<file path="src/rtl/reaction_game_pkg.sv">
// Shared definitions for the reaction game: FSM states, result width and
// the pseudo-random delay generator.
package reaction_game_pkg;

    localparam int unsigned RESULT_W  = 14;
    localparam int unsigned LFSR_W    = 16;

    // x^16 + x^14 + x^13 + x^11 + 1, maximal length, so a non-zero seed never reaches zero
    localparam logic [LFSR_W-1:0] LFSR_SEED = 16'hACE1;
    localparam logic [LFSR_W-1:0] LFSR_TAPS = 16'hB400;

    typedef enum logic [2:0] {
        ST_IDLE  = 3'd0,
        ST_WAIT  = 3'd1,
        ST_ARMED = 3'd2,
        ST_DONE  = 3'd3,
        ST_FALSE = 3'd4
    } game_state_t;

    // One Fibonacci step: shift toward the MSB, feedback enters bit 0
    function automatic logic [LFSR_W-1:0] lfsr_next(input logic [LFSR_W-1:0] cur);
        return {cur[LFSR_W-2:0], ^(cur & LFSR_TAPS)};
    endfunction

endpackage

</file>
<file path="src/rtl/key_sync_edge.sv">
// Raw active-low pushbutton -> synchronised one-clk press pulse.
// The pulse is registered and appears three clk edges after the pin falls.
module key_sync_edge
    import reaction_game_pkg::*;
(
    input  logic clk,
    input  logic rst_n,
    input  logic key_n,
    output logic press
);

    logic sync_1;
    logic sync_2;
    logic sync_prev;

    // Two-flop synchroniser, history flop, and registered falling-edge detect.
    // Flops reset to the released level so reset release never looks like a press.
    always_ff @(posedge clk or negedge rst_n) begin
        if (!rst_n) begin
            sync_1    <= 1'b1;
            sync_2    <= 1'b1;
            sync_prev <= 1'b1;
            press     <= 1'b0;
        end else begin
            sync_1    <= key_n;
            sync_2    <= sync_1;
            sync_prev <= sync_2;
            press     <= sync_prev & ~sync_2;
        end
    end

endmodule

</file>
<file path="src/rtl/reaction_timer.sv">
// Reaction-time game: random pre-light delay, then counts ms until the
// player presses react. Flags false starts and timeouts.
module reaction_timer
    import reaction_game_pkg::*;
#(
    parameter int unsigned MIN_WAIT_MS = 1000,
    parameter int unsigned MAX_MS      = 9999,
    parameter int unsigned RAND_BITS   = 11
) (
    input  logic                clk,
    input  logic                rst_n,
    input  logic                clk_ms,
    input  logic                key_start_n,
    input  logic                key_react_n,
    output logic                led_go,
    output logic [RESULT_W-1:0] reaction_ms,
    output logic                result_valid,
    output logic                false_start,
    output logic                timeout,
    output logic                busy
);

    // Wide enough for MIN_WAIT_MS + 2^RAND_BITS - 1
    localparam int unsigned WAIT_W = $clog2(MIN_WAIT_MS + (32'd1 << RAND_BITS));

    localparam logic [RESULT_W-1:0] MAX_CNT    = RESULT_W'(MAX_MS);
    localparam logic [RESULT_W-1:0] MAX_CNT_M1 = RESULT_W'(MAX_MS - 1);
    localparam logic [WAIT_W-1:0]   MIN_WAIT   = WAIT_W'(MIN_WAIT_MS);

    logic               start_ev;
    logic               react_ev;
    logic               ms_q1;
    logic               ms_q2;
    logic               ms_primed;
    logic               ms_tick;
    logic [LFSR_W-1:0]  lfsr;
    game_state_t        state;
    logic [WAIT_W-1:0]  wait_cnt;
    logic [RESULT_W-1:0] ms_cnt;

    key_sync_edge u_start_sync (
        .clk   (clk),
        .rst_n (rst_n),
        .key_n (key_start_n),
        .press (start_ev)
    );

    key_sync_edge u_react_sync (
        .clk   (clk),
        .rst_n (rst_n),
        .key_n (key_react_n),
        .press (react_ev)
    );

    // Register clk_ms; the first sample after reset loads both stages so a
    // high clk_ms at reset release is not seen as a rising edge.
    always_ff @(posedge clk or negedge rst_n) begin
        if (!rst_n) begin
            ms_q1     <= 1'b0;
            ms_q2     <= 1'b0;
            ms_primed <= 1'b0;
        end else if (!ms_primed) begin
            ms_q1     <= clk_ms;
            ms_q2     <= clk_ms;
            ms_primed <= 1'b1;
        end else begin
            ms_q1     <= clk_ms;
            ms_q2     <= ms_q1;
        end
    end

    assign ms_tick = ms_q1 & ~ms_q2;

    // Free-running delay randomiser, advances every clk
    always_ff @(posedge clk or negedge rst_n) begin
        if (!rst_n) begin
            lfsr <= LFSR_SEED;
        end else begin
            lfsr <= lfsr_next(lfsr);
        end
    end

    // Game FSM with registered outputs
    always_ff @(posedge clk or negedge rst_n) begin
        if (!rst_n) begin
            state        <= ST_IDLE;
            wait_cnt     <= '0;
            ms_cnt       <= '0;
            led_go       <= 1'b0;
            reaction_ms  <= '0;
            result_valid <= 1'b0;
            false_start  <= 1'b0;
            timeout      <= 1'b0;
            busy         <= 1'b0;
        end else begin
            case (state)
                ST_IDLE, ST_DONE, ST_FALSE: begin
                    if (start_ev) begin
                        state        <= ST_WAIT;
                        wait_cnt     <= MIN_WAIT + WAIT_W'(lfsr[RAND_BITS-1:0]);
                        ms_cnt       <= '0;
                        led_go       <= 1'b0;
                        reaction_ms  <= '0;
                        result_valid <= 1'b0;
                        false_start  <= 1'b0;
                        timeout      <= 1'b0;
                        busy         <= 1'b1;
                    end
                end

                ST_WAIT: begin
                    // A press on the same clk as the expiring tick is still a false start
                    if (react_ev) begin
                        state       <= ST_FALSE;
                        false_start <= 1'b1;
                        led_go      <= 1'b0;
                        busy        <= 1'b0;
                        wait_cnt    <= '0;
                    end else if (ms_tick) begin
                        if (wait_cnt <= WAIT_W'(1)) begin
                            state    <= ST_ARMED;
                            led_go   <= 1'b1;
                            ms_cnt   <= '0;
                            wait_cnt <= '0;
                        end else begin
                            wait_cnt <= wait_cnt - WAIT_W'(1);
                        end
                    end
                end

                ST_ARMED: begin
                    if (react_ev) begin
                        state        <= ST_DONE;
                        reaction_ms  <= ms_tick ? ms_cnt + RESULT_W'(1) : ms_cnt;
                        result_valid <= 1'b1;
                        led_go       <= 1'b0;
                        busy         <= 1'b0;
                    end else if (ms_tick) begin
                        if (ms_cnt >= MAX_CNT_M1) begin
                            state        <= ST_DONE;
                            ms_cnt       <= MAX_CNT;
                            reaction_ms  <= MAX_CNT;
                            timeout      <= 1'b1;
                            result_valid <= 1'b1;
                            led_go       <= 1'b0;
                            busy         <= 1'b0;
                        end else begin
                            ms_cnt <= ms_cnt + RESULT_W'(1);
                        end
                    end
                end

                default: begin
                    state  <= ST_IDLE;
                    led_go <= 1'b0;
                    busy   <= 1'b0;
                end
            endcase
        end
    end

endmodule

</file>
<file path="config.mk">
export PLATFORM = ihp-sg13g2
export DESIGN_NAME = reaction_timer
export DESIGN_NICKNAME = d
export VERILOG_FILES = /design/src/rtl/reaction_game_pkg.sv /design/src/rtl/key_sync_edge.sv /design/src/rtl/reaction_timer.sv
export SDC_FILE = /design/constraint.sdc
export NUM_CORES = 1
export LEC_CHECK = 0
export ABC_CLOCK_PERIOD_IN_PS = 3300
export BUFFER_PORTS_ARGS = -buffer_cell sg13g2_buf_2
export CAP_MARGIN = 20
export CORE_MARGIN = 25
export CORE_UTILIZATION = 40
export DETAILED_ROUTE_END_ITERATION = 8
export PLACE_DENSITY_LB_ADDON = 0.08
export RECOVER_POWER = 50
export REMOVE_ABC_BUFFERS = 1
export SLEW_MARGIN = 20
export SYNTH_ARGS = -nofsm -noshare
export SYNTH_HDL_FRONTEND = slang
export SYNTH_SLANG_ARGS = --single-unit
</file>
<file path="constraint.sdc">
create_clock -name clk -period 3.3 [get_ports clk]
set_input_delay 0.33 -clock clk [delete_from_list [all_inputs] [get_ports clk]]
set_output_delay 0.33 -clock clk [all_outputs]
set_load 0.01 [all_outputs]
</file>
==> results of run 1 <==
[cells by family after synthesis]
family	synth area share, %
simple gates	23.81
xor+xnor	2.482
buf+inv	9.378
compound gates	14.00
flops	48.32
mux	1.909
other cells	0.09545
[synthesized netlist by cell type, types with 4 or more instances]
library cell	instances	share of area, %
dfrbpq_1	75	48
o21ai_1	38	4.5
inv_1	37	2.6
nand3_1	37	4.4
a21o_1	25	4.2
nor2_1	20	1.9
nand2_1	19	1.8
nand3b_1	17	2.8
buf_4	14	2.7
a221oi_1	13	2.5
buf_2	13	1.6
nor3_1	12	1.4
nor4_1	12	1.7
nand4_1	11	1.6
a21oi_1	10	1.2
a22oi_1	10	1.4
buf_1	9	0.86
nand2b_1	9	1.1
and2_1	8	0.95
mux2_1	8	1.9
nor2b_1	8	0.95
xnor2_1	7	1.3
xor2_1	6	1.1
and3_1	5	0.84
buf_8	5	1.6
or3_1	4	0.67
[through the flow]
stage	util [%]	instances	setup WS, ps	cell area (µm²)
3_5_place_dp	40.68	477	1529	7599
3_3_place_gp	40.68	477	1582	7599
6_report	42.85	499	1502	8005
5_1_grt	42.85	499	1282	8005
4_1_cts	42.92	499	1509	8018
2_1_floorplan	-	414	1785	7100
[registers in the layout, summed over array words and instances, names as in the netlist, 3 cells and up]
register     cells
lfsr            16
ms_cnt          14
reaction_ms     14
wait_cnt        12
state            3
[final timing paths]
kind	start	to	slack [ps]
setup / recovery	state[1]$_DFFE_PN0P_	reaction_ms[4]$_DFFE_PN0P_	1500
hold / removal	clk_ms	ms_q1$_DFF_PN0_	90
setup reg to reg	state[1]$_DFFE_PN0P_	reaction_ms[4]$_DFFE_PN0P_	1500
hold reg to reg	u_react_sync.sync_1$_DFF_PN1_	u_react_sync.sync_2$_DFF_PN1_	190
max in group asynchronous	rst_n	ms_cnt[4]$_DFFE_PN0P_	2270
min in group asynchronous	rst_n	busy$_DFFE_PN0P_	280
[cell usage in the layout (no fill, tap or decap), types with 13 or more instances in the layout]
master    synthesis  final
a21o_1           25     25
a221oi_1         13     13
buf_1             9     47
buf_2            13     16
buf_8             5     16
dfrbpq_1         75     75
inv_1            37     42
nand2_1          19     19
nand3_1          37     37
nand3b_1         17     17
nor2_1           20     20
o21ai_1          38     38
[final cells by class]
class                           count  area, µm²
Tie cell                            1      7.258
Sequential cell                    75       3674
Fill cell                        1154      10680
Multi-Input combinational cell    300       3210
Clock inverter                      5      27.22
Clock buffer                       17      391.9
Inverter                           38      208.7
Timing Repair Buffer               63      486.3
[routing by layer]
| layer | up-vias | global-route usage (%) |
|---|---|---|
| Metal2 | 1595 | 15.32 |
| Metal1 | 1745 | - |
| Metal4 | 0 | 0 |
| Metal5 | - | 0 |
| Metal3 | 92 | 8.214 |
[power by group through the flow]
stage / Clock, W / Combinational (W) / Sequential [W]
finish: 0.000623 / 0.000558 / 0.00141
global route: 0.000684 / 0.000631 / 0.00142
CTS: 0.000643 / 0.000558 / 0.00141
detailed placement: 0 / 0.000555 / 0.00142
global placement: 0 / 0.000560 / 0.00142
floorplan: 0 / 0.000367 / 0.00141
[worst max-delay path: cells and delay by family, from the launching register on]
family                 cells  cell delay [ps]
AO/OA/AOI/OAI              4              980
buffers and inverters      2              310
flip-flops                 1              220
AND/OR/NAND/NOR            1              170
==> flow_summary.json, run 1 <==
{
  "finClkSkew_ps": 5.801,
  "clockPowerShare_pct": 24.1,
  "clkTransAtPathRegs_ps": 40,
  "p_int_w": 0.001926,
  "ys_ff_latch": 75,
  "avgRoutedWirePerCell_um": 28.68,
  "area_growth_pct": 5.273,
  "gp_congestion": 0.4621,
  "root_buffer": "buf_4",
  "antenna_cells_inserted": 0,
  "grt_pass1_vias": 3542,
  "p_sw_share_pct": 25.54,
  "wl_metal3_um": 5932,
  "period_share_pct": 54.48,
  "cts_tree": "done",
  "cts.sinks": 75,
  "outcome": "finished with violations",
  "grtUsageTotal_pct": 5.683,
  "portBuffers": 23,
  "clock_latency_ps": 330,
  "metal4_length_um": 548,
  "layout-drive-gt1-share_pct": 9.218,
  "synth_warnings": 1,
  "drv_cap": 0,
  "hpwl_um": 10740,
  "power_leakage_nw": 701.5,
  "top_layer": "Metal4",
  "vias": 3432,
  "cts_hold_buffers": 0,
  "coreArea_um2": 18680,
  "die_w_um": 187.9,
  "crit_top_cell": "buf_1",
  "htree_levels": 4,
  "worst-path-max-fanout": 8,
  "p_switching_w": 0.0006610,
  "synth_area_um2": 7604,
  "drc": 0,
  "final-setup-viol-count": 0,
  "slowest_delay_ps": 440,
  "vias_per_cell": 6.878,
  "fin_setup_tns_ps": 0,
  "ios": 24,
  "worst_pin_slew_ps": 507.3,
  "fin_crit_ps": 1798,
  "ant_nets": 0,
  "cts_resized": 0,
  "rsz0062_at_grt": "no",
  "dr.pass1.iters": 5,
  "numCtsBuffers": 17,
  "hold_violations": 0,
  "antenna_found_initial": 0,
  "nets": 501,
  "crit_arrival_ps": 2010,
  "fmax_mhz": 556.2,
  "worstPathCellList": "buf_1 -> buf_1 -> nand3b_1 -> a21oi_2 -> a221oi_1 -> o21ai_1 -> a21o_1",
  "hold_path_class": "input pin to flip-flop",
  "ys_seq_area_share_pct": 48.32,
  "cts_setup_buffers": 0,
  "whs_ps": 92.61,
  "violations": "max-fanout violations",
  "whs_path_depth": 1,
  "avgSynthCellArea_um2": 16.71,
  "wl_metal2_um": 7828,
  "initial_core_util_pct": 40.71,
  "reg2regPathDepth": 7,
  "grt_max_degree": 17,
  "comb_power_share_pct": 21.6,
  "power_frac_seq_pct": 54.4,
  "clock_path_buffers": 2,
  "ys_types": 38,
  "rows": 36,
  "cp-end-kind": "flip-flop",
  "powerDensity_nw_per_um2": 323.3,
  "first_iter_violations": 177,
  "nWellTaps": 0,
  "wirelength_um": 14310,
  "grt_pass1_wl_um": 23460,
  "chipHeight_um": 187.9,
  "startpoint_type": "flip-flop",
  "crit_slowest_cell": "o21ai_1",
  "syn_inst": 455,
  "grt_overflow": 0,
  "drv_slew": 0,
  "maxSlewHeadroom_pct": 79.77,
  "drv_fanout": 1,
  "worst_ep_required_time_ps": 3510,
  "worstSetupPathType": "flip-flop to flip-flop",
  "totalPowerFinal_w": 0.002588,
  "synth_ff_type": "dfrbpq_1",
  "vdd_drop_max_uv": 4728,
  "fp.dieArea_um2": 35300
}
No activity file was read; power rests on OpenSTA's default activity.
==> run 2, diff against run 1 <==
Settings changed: ABC_CLOCK_PERIOD_IN_PS 3300 to 1500.
Clock period 3.3 ns to 1.5 ns, I/O delays scaled along.
==> run 2 against run 1 <==
  * The run still ends with max-fanout violations unresolved
  * Wire length rose by 1.9%
  * Critical path depth did not move
  * Global-route usage fell by 0.090 points
  * Final cell count rose by 6.8%
  * Clock power rose by 120%
  * Fmax rose by 29%
  * Utilization rose by 1.8 points
  * Via count rose by 3.1%
  * Flip-flop and latch count did not move
  * Count of clock-buffer cells in the layout did not move
  * Highest routed layer unchanged
==> flow_summary.json, run 2 (synthesis gave the netlist of run 1 again) <==
{
  "cts_tree": "done",
  "coreArea_um2": 18680,
  "wirelength_um": 14570,
  "worst_pin_slew_ps": 364.1,
  "drv_cap": 0,
  "rr_endpoint": "ms_cnt[11]$_DFFE_PN0P_",
  "fmax_mhz": 720.0,
  "cts.sinks": 75,
  "numCtsBuffers": 17,
  "wl_metal2_um": 7933,
  "antenna_found_initial": 0,
  "chipHeight_um": 187.9,
  "initial_core_util_pct": 40.71,
  "grt_max_degree": 17,
  "worstSetupStartpoint": "wait_cnt[2]$_DFFE_PN0P_",
  "portBuffers": 23,
  "setup_ws_ps": 111.0,
  "maxSlewHeadroom_pct": 85.48,
  "top_register": "lfsr",
  "violations": "max-fanout violations",
  "vdd_drop_max_uv": 7830,
  "finClkSkew_ps": 6.784,
  "multi_input_area_um2": 3215,
  "grt_overflow": 0,
  "totalPowerFinal_w": 0.005817,
  "preCtsSetupSlack_ps": 62.18,
  "final-setup-viol-count": 0,
  "startpoint_type": "flip-flop",
  "hold_violations": 0,
  "rsz0062_at_grt": "no",
  "hpwl_um": 10960,
  "nWellTaps": 0,
  "worstSetupPathType": "flip-flop to flip-flop",
  "largest_reg_flops": 16,
  "area_growth_pct": 9.616,
  "power_leakage_nw": 686.0,
  "fin_cells": 533,
  "outcome": "finished with violations",
  "die_w_um": 187.9,
  "ant_nets": 0,
  "fp.dieArea_um2": 35300,
  "post-route-util_pct": 44.62,
  "hold_path_class": "input pin to asynchronous set/reset pin",
  "gp_congestion": 0.4612,
  "clkTransAtPathRegs_ps": 30,
  "powerDensity_nw_per_um2": 697.9,
  "worst_ep_required_time_ps": 1720,
  "layout-drive-gt1-share_pct": 12.01,
  "vias": 3537,
  "clock_latency_ps": 340,
  "fin_setup_tns_ps": 0,
  "htree_levels": 4,
  "ios": 24,
  "period_share_pct": 92.60,
  "worst-path-max-fanout": 7,
  "reg2reg_from": "wait_cnt[2]$_DFFE_PN0P_",
  "cp-end-kind": "flip-flop",
  "antenna_cells_inserted": 0,
  "root_buffer": "buf_4",
  "reg_top3": "lfsr: 16 flops, ms_cnt: 14 flops, reaction_ms: 14 flops",
  "grt_pass1_vias": 3536,
  "nets": 535,
  "metal4_length_um": 589,
  "register_area_um2": 3674,
  "dpl.cell_count": 504,
  "final_common_cell": "dfrbpq_1",
  "crit_arrival_ps": 1610,
  "avgRoutedWirePerCell_um": 27.34,
  "vias_per_cell": 6.636,
  "drv_fanout": 1,
  "grtUsageTotal_pct": 5.594,
  "reg2reg_slack_ps": 110,
  "dr.pass1.iters": 4,
  "rows": 36,
  "wl_metal3_um": 6051,
  "clock_path_buffers": 2,
  "drv_slew": 0,
  "fin_crit_ps": 1389,
  "final_cell_mix": "75 x dfrbpq_1, 61 x buf_1, 42 x inv_1, 38 x o21ai_1, 37 x nand3_1",
  "first_iter_violations": 222,
  "worstSetupEndpoint": "ms_cnt[11]$_DFFE_PN0P_",
  "num-fill-cells": 1138,
  "reg2regPathDepth": 7,
  "drc": 0,
  "grt_pass1_wl_um": 23050
}
-- run 2: changes by cell type in the layout (fill, tap and decap cells not counted) --
cell / previous run / this run
buf_1: 47 / 61
buf_2: 16 / 31
buf_4: 1 / 2
buf_8: 16 / 17
dlygate4sd3_1: 0 / 3
nand2b_1: 9 / 8
nand2b_2: 0 / 1
-- run 2: report_power, final --
part           internal [W]  switching, W  total (W)
Sequential          0.00296      0.000141    0.00311
Clock              0.000813      0.000559    0.00137
Combinational      0.000552      0.000787    0.00134
-- run 2: per-layer routing --
| layer | vias to the layer above | global-route usage [%] | share of wire (%) |
|---|---|---|---|
| Metal5 | - | 0 | 0 |
| Metal4 | 0 | 0.09913 | 4.0 |
| Metal3 | 88 | 8.310 | 42 |
| Metal2 | 1635 | 14.68 | 54 |
| Metal1 | 1814 | - | - |
-- run 2: through the flow --
stage | hold WS [ps] | cell area (µm²)
after floorplan | 182.2 | 7100
after global placement | 185.5 | 7840
after detailed placement | 184.2 | 7840
after CTS | 39.96 | 8308
after global routing | 115.5 | 8335
final | 114.2 | 8335
-- run 2: worst max-delay path: stages (launching register included) --
cell and delay (ps):
dfrbpq_1 230, nor4_1 220, and3_1 180, a22oi_1 100
buf_2 130, buf_1 130, nor4_1 160, mux2_1 120
-- run 2: layout make-up --
class                           count  share of cell area [%]
Tie cell                            1                 0.08707
Clock inverter                      5                  0.3265
Clock buffer                       17                   4.702
Inverter                           38                   2.503
Timing Repair Buffer               97                   9.730
Multi-Input combinational cell    300                   38.57
Sequential cell                    75                   44.08
-- run 2: what timing repair did --
item                                    in CTS  in global routing
hold buffers                                 3                  0
hold endpoints to repair                     4                  0
endpoints found under the setup margin       0                 23
setup buffers                                0                  4
resized for setup                            0                  4
-- run 2: worst min path at each step --
stage / startpoint / end / slack [ps] / cells past startpoint
after detailed placement: u_start_sync.sync_1$_DFF_PN1_ / u_start_sync.sync_2$_DFF_PN1_ / 180 / 0
after CTS: rst_n / lfsr[2]$_DFF_PN0_ / 40 / 1
after global placement: u_react_sync.sync_1$_DFF_PN1_ / u_react_sync.sync_2$_DFF_PN1_ / 190 / 0
final: rst_n / lfsr[2]$_DFF_PN0_ / 110 / 1
after floorplan: clk_ms / ms_q1$_DFF_PN0_ / 180 / 0
after global routing: rst_n / lfsr[2]$_DFF_PN0_ / 120 / 1
==> run 3, diff against run 2 <==
==> constraint.sdc (replaced) <==
create_clock -name clk -period 1.5 [get_ports clk]
set_input_delay 0 -clock clk [delete_from_list [all_inputs] [get_ports clk]]
set_output_delay 0 -clock clk [all_outputs]
set_load 0.01 [all_outputs]
==> run 3 against run 2 <==
  * The run still ends with max-fanout violations unresolved
  * Utilization is 0.087 points lower
  * Wire length rose by 0.58%
  * Setup slack got worse by 11 ps
  * First-iteration DRC count down 15%
  * Largest cell class unchanged
  * Largest power group unchanged
  * Highest routed layer unchanged
==> flow_summary.json, run 3 (synthesis gave the netlist of run 1 again) <==
{
  "root_buffer": "buf_4",
  "antenna_cells_inserted": 0,
  "holdPathEnd": "u_react_sync.sync_1$_DFF_PN1_",
  "top_register": "lfsr",
  "violations": "max-fanout violations",
  "metal4_length_um": 513,
  "grtUsageTotal_pct": 5.692,
  "vdd_drop_max_uv": 5526,
  "numCtsBuffers": 17,
  "totalPowerFinal_w": 0.005855,
  "cts.sinks": 75,
  "worst-path-max-fanout": 8,
  "clock_path_buffers": 2,
  "num-fill-cells": 1169,
  "cts_tree": "done",
  "maxSlewHeadroom_pct": 85.62,
  "drv_slew": 0,
  "reg2reg_slack_ps": 100,
  "avgRoutedWirePerCell_um": 27.55,
  "drv_cap": 0,
  "clkTransAtPathRegs_ps": 40,
  "fin_crit_ps": 1400,
  "first_iter_violations": 188,
  "rows": 36,
  "p_switching_w": 0.001515,
  "final_common_cell": "buf_1",
  "die_w_um": 187.9,
  "nets": 534,
  "vias": 3505,
  "ios": 24,
  "clock_latency_ps": 330,
  "drv_fanout": 1,
  "hold_path_class": "input pin to flip-flop",
  "drc": 0,
  "gp_congestion": 0.4650,
  "hpwl_um": 10990,
  "power_leakage_nw": 679.9,
  "crit_arrival_ps": 1610,
  "grt_pass1_vias": 3686,
  "placed_area_um2": 7824,
  "wl_metal2_um": 8008,
  "worst_ep_required_time_ps": 1710,
  "whs_path_depth": 3,
  "fp.dieArea_um2": 35300,
  "powerDensity_nw_per_um2": 703.8,
  "largest_reg_flops": 16,
  "worst_pin_slew_ps": 360.7,
  "htree_levels": 4,
  "fin_setup_tns_ps": 0,
  "power_frac_seq_pct": 53.1,
  "worstSetupPathType": "flip-flop to flip-flop",
  "reg2reg_from": "state[1]$_DFFE_PN0P_",
  "antenna_found_initial": 0,
  "final_cell_mix": "81 x buf_1, 75 x dfrbpq_1, 42 x inv_1, 38 x o21ai_1, 37 x nand3_1",
  "hold_start": "key_react_n",
  "hold_violations": 0,
  "fmax_mhz": 714.5,
  "layout-drive-gt1-share_pct": 8.647,
  "initial_core_util_pct": 40.71,
  "reg2regPathDepth": 7,
  "chipHeight_um": 187.9,
  "startpoint_type": "flip-flop",
  "finClkSkew_ps": 8.928,
  "portBuffers": 23,
  "p_sw_share_pct": 25.88,
  "reg_top3": "lfsr: 16 flops, ms_cnt: 14 flops, reaction_ms: 14 flops",
  "nWellTaps": 0,
  "p_int_w": 0.004339,
  "dpl.cell_count": 503,
  "final-setup-viol-count": 0,
  "grt_overflow": 0,
  "period_share_pct": 93.31,
  "coreArea_um2": 18680,
  "wl_metal3_um": 6136,
  "vias_per_cell": 6.588,
  "fin_cells": 532,
  "clockPowerShare_pct": 23.6,
  "area_growth_pct": 9.401,
  "wirelength_um": 14660,
  "comb_power_share_pct": 23.3,
  "ant_nets": 0,
  "outcome": "finished with violations",
  "rsz0062_at_grt": "yes",
  "grt_pass1_wl_um": 23580,
  "grt_max_degree": 17,
  "dr.pass1.iters": 4,
  "rr_endpoint": "reaction_ms[3]$_DFFE_PN0P_",
  "final_area_um2": 8319,
  "cp-end-kind": "flip-flop"
}
run 3: changes by cell type in the layout (fill, tap and decap cells not counted), moves of 2 or more:
cell / change
buf_1: +20
nor4_2: +2
buf_2: -21
nor4_1: -2
run 3: routing by layer:
metal,part of all wire (%),track usage (%)
Metal5,0,0
Metal4,3.5,0.3098
Metal3,42,8.551
Metal2,55,14.61
run 3: how the worst max path moves through the flow:
stage | from | cells past startpoint | slack [ps] | endpoint
2_1_floorplan | state[0]$_DFFE_PN0P_ | 5 | -10 | wait_cnt[4]$_DFFE_PN0P_
3_3_place_gp | wait_cnt[2]$_DFFE_PN0P_ | 7 | 80 | ms_cnt[13]$_DFFE_PN0P_
3_5_place_dp | wait_cnt[2]$_DFFE_PN0P_ | 7 | 100 | ms_cnt[13]$_DFFE_PN0P_
4_1_cts | ms_q1$_DFF_PN0_ | 6 | 80 | ms_cnt[8]$_DFFE_PN0P_
5_1_grt | wait_cnt[7]$_DFFE_PN0P_ | 7 | -3 | ms_cnt[12]$_DFFE_PN0P_
6_report | state[1]$_DFFE_PN0P_ | 7 | 100 | reaction_ms[3]$_DFFE_PN0P_
run 3: area by class of cell:
type | instances | area, µm² | share of cell area (%)
inverters | 38 | 208.7 | 2.508
flip-flops and latches | 75 | 3674 | 44.17
repair buffers | 96 | 767.5 | 9.226
clock inverters | 5 | 27.22 | 0.3272
multi-input cells | 300 | 3242 | 38.97
tie cells | 1 | 7.258 | 0.08724
clock buffers | 17 | 391.9 | 4.711
run 3: through the flow:
step | hold slack (ps) | setup slack (ps) | utilization [%]
final | 142.2 | 100.4 | 44.53
after global routing | 114.9 | -2.511 | 44.53
after CTS | 116.2 | 79.85 | 44.47
after detailed placement | 98.69 | 96.54 | 41.88
after global placement | 98.70 | 82.23 | 41.88
after floorplan | 32.23 | -14.54 | -
run 3: repair_timing:
item / CTS / global route
hold endpoints to repair: 8 / 0
gates resized for setup: 0 / 6
setup buffers: 0 / 3
hold buffers: 4 / 0
setup endpoints to repair: 0 / 25
run 3: worst max-delay path, cell delays in order (launching register included):
cell and delay [ps]:
dfrbpq_1 240, buf_2 130, buf_1 110, and4_1 210, nand2_2 150, buf_2 170
a221oi_1 160, a21o_1 110
run 3: power by group through the flow:
stage	registers (W)	clock network [W]	logic, W
after detailed placement	0.00313	0	0.00134
final	0.00311	0.00138	0.00136
after CTS	0.00310	0.00143	0.00135
after global placement	0.00313	0	0.00134
after floorplan	0.00311	0	0.000808
after global routing	0.00313	0.00150	0.00153
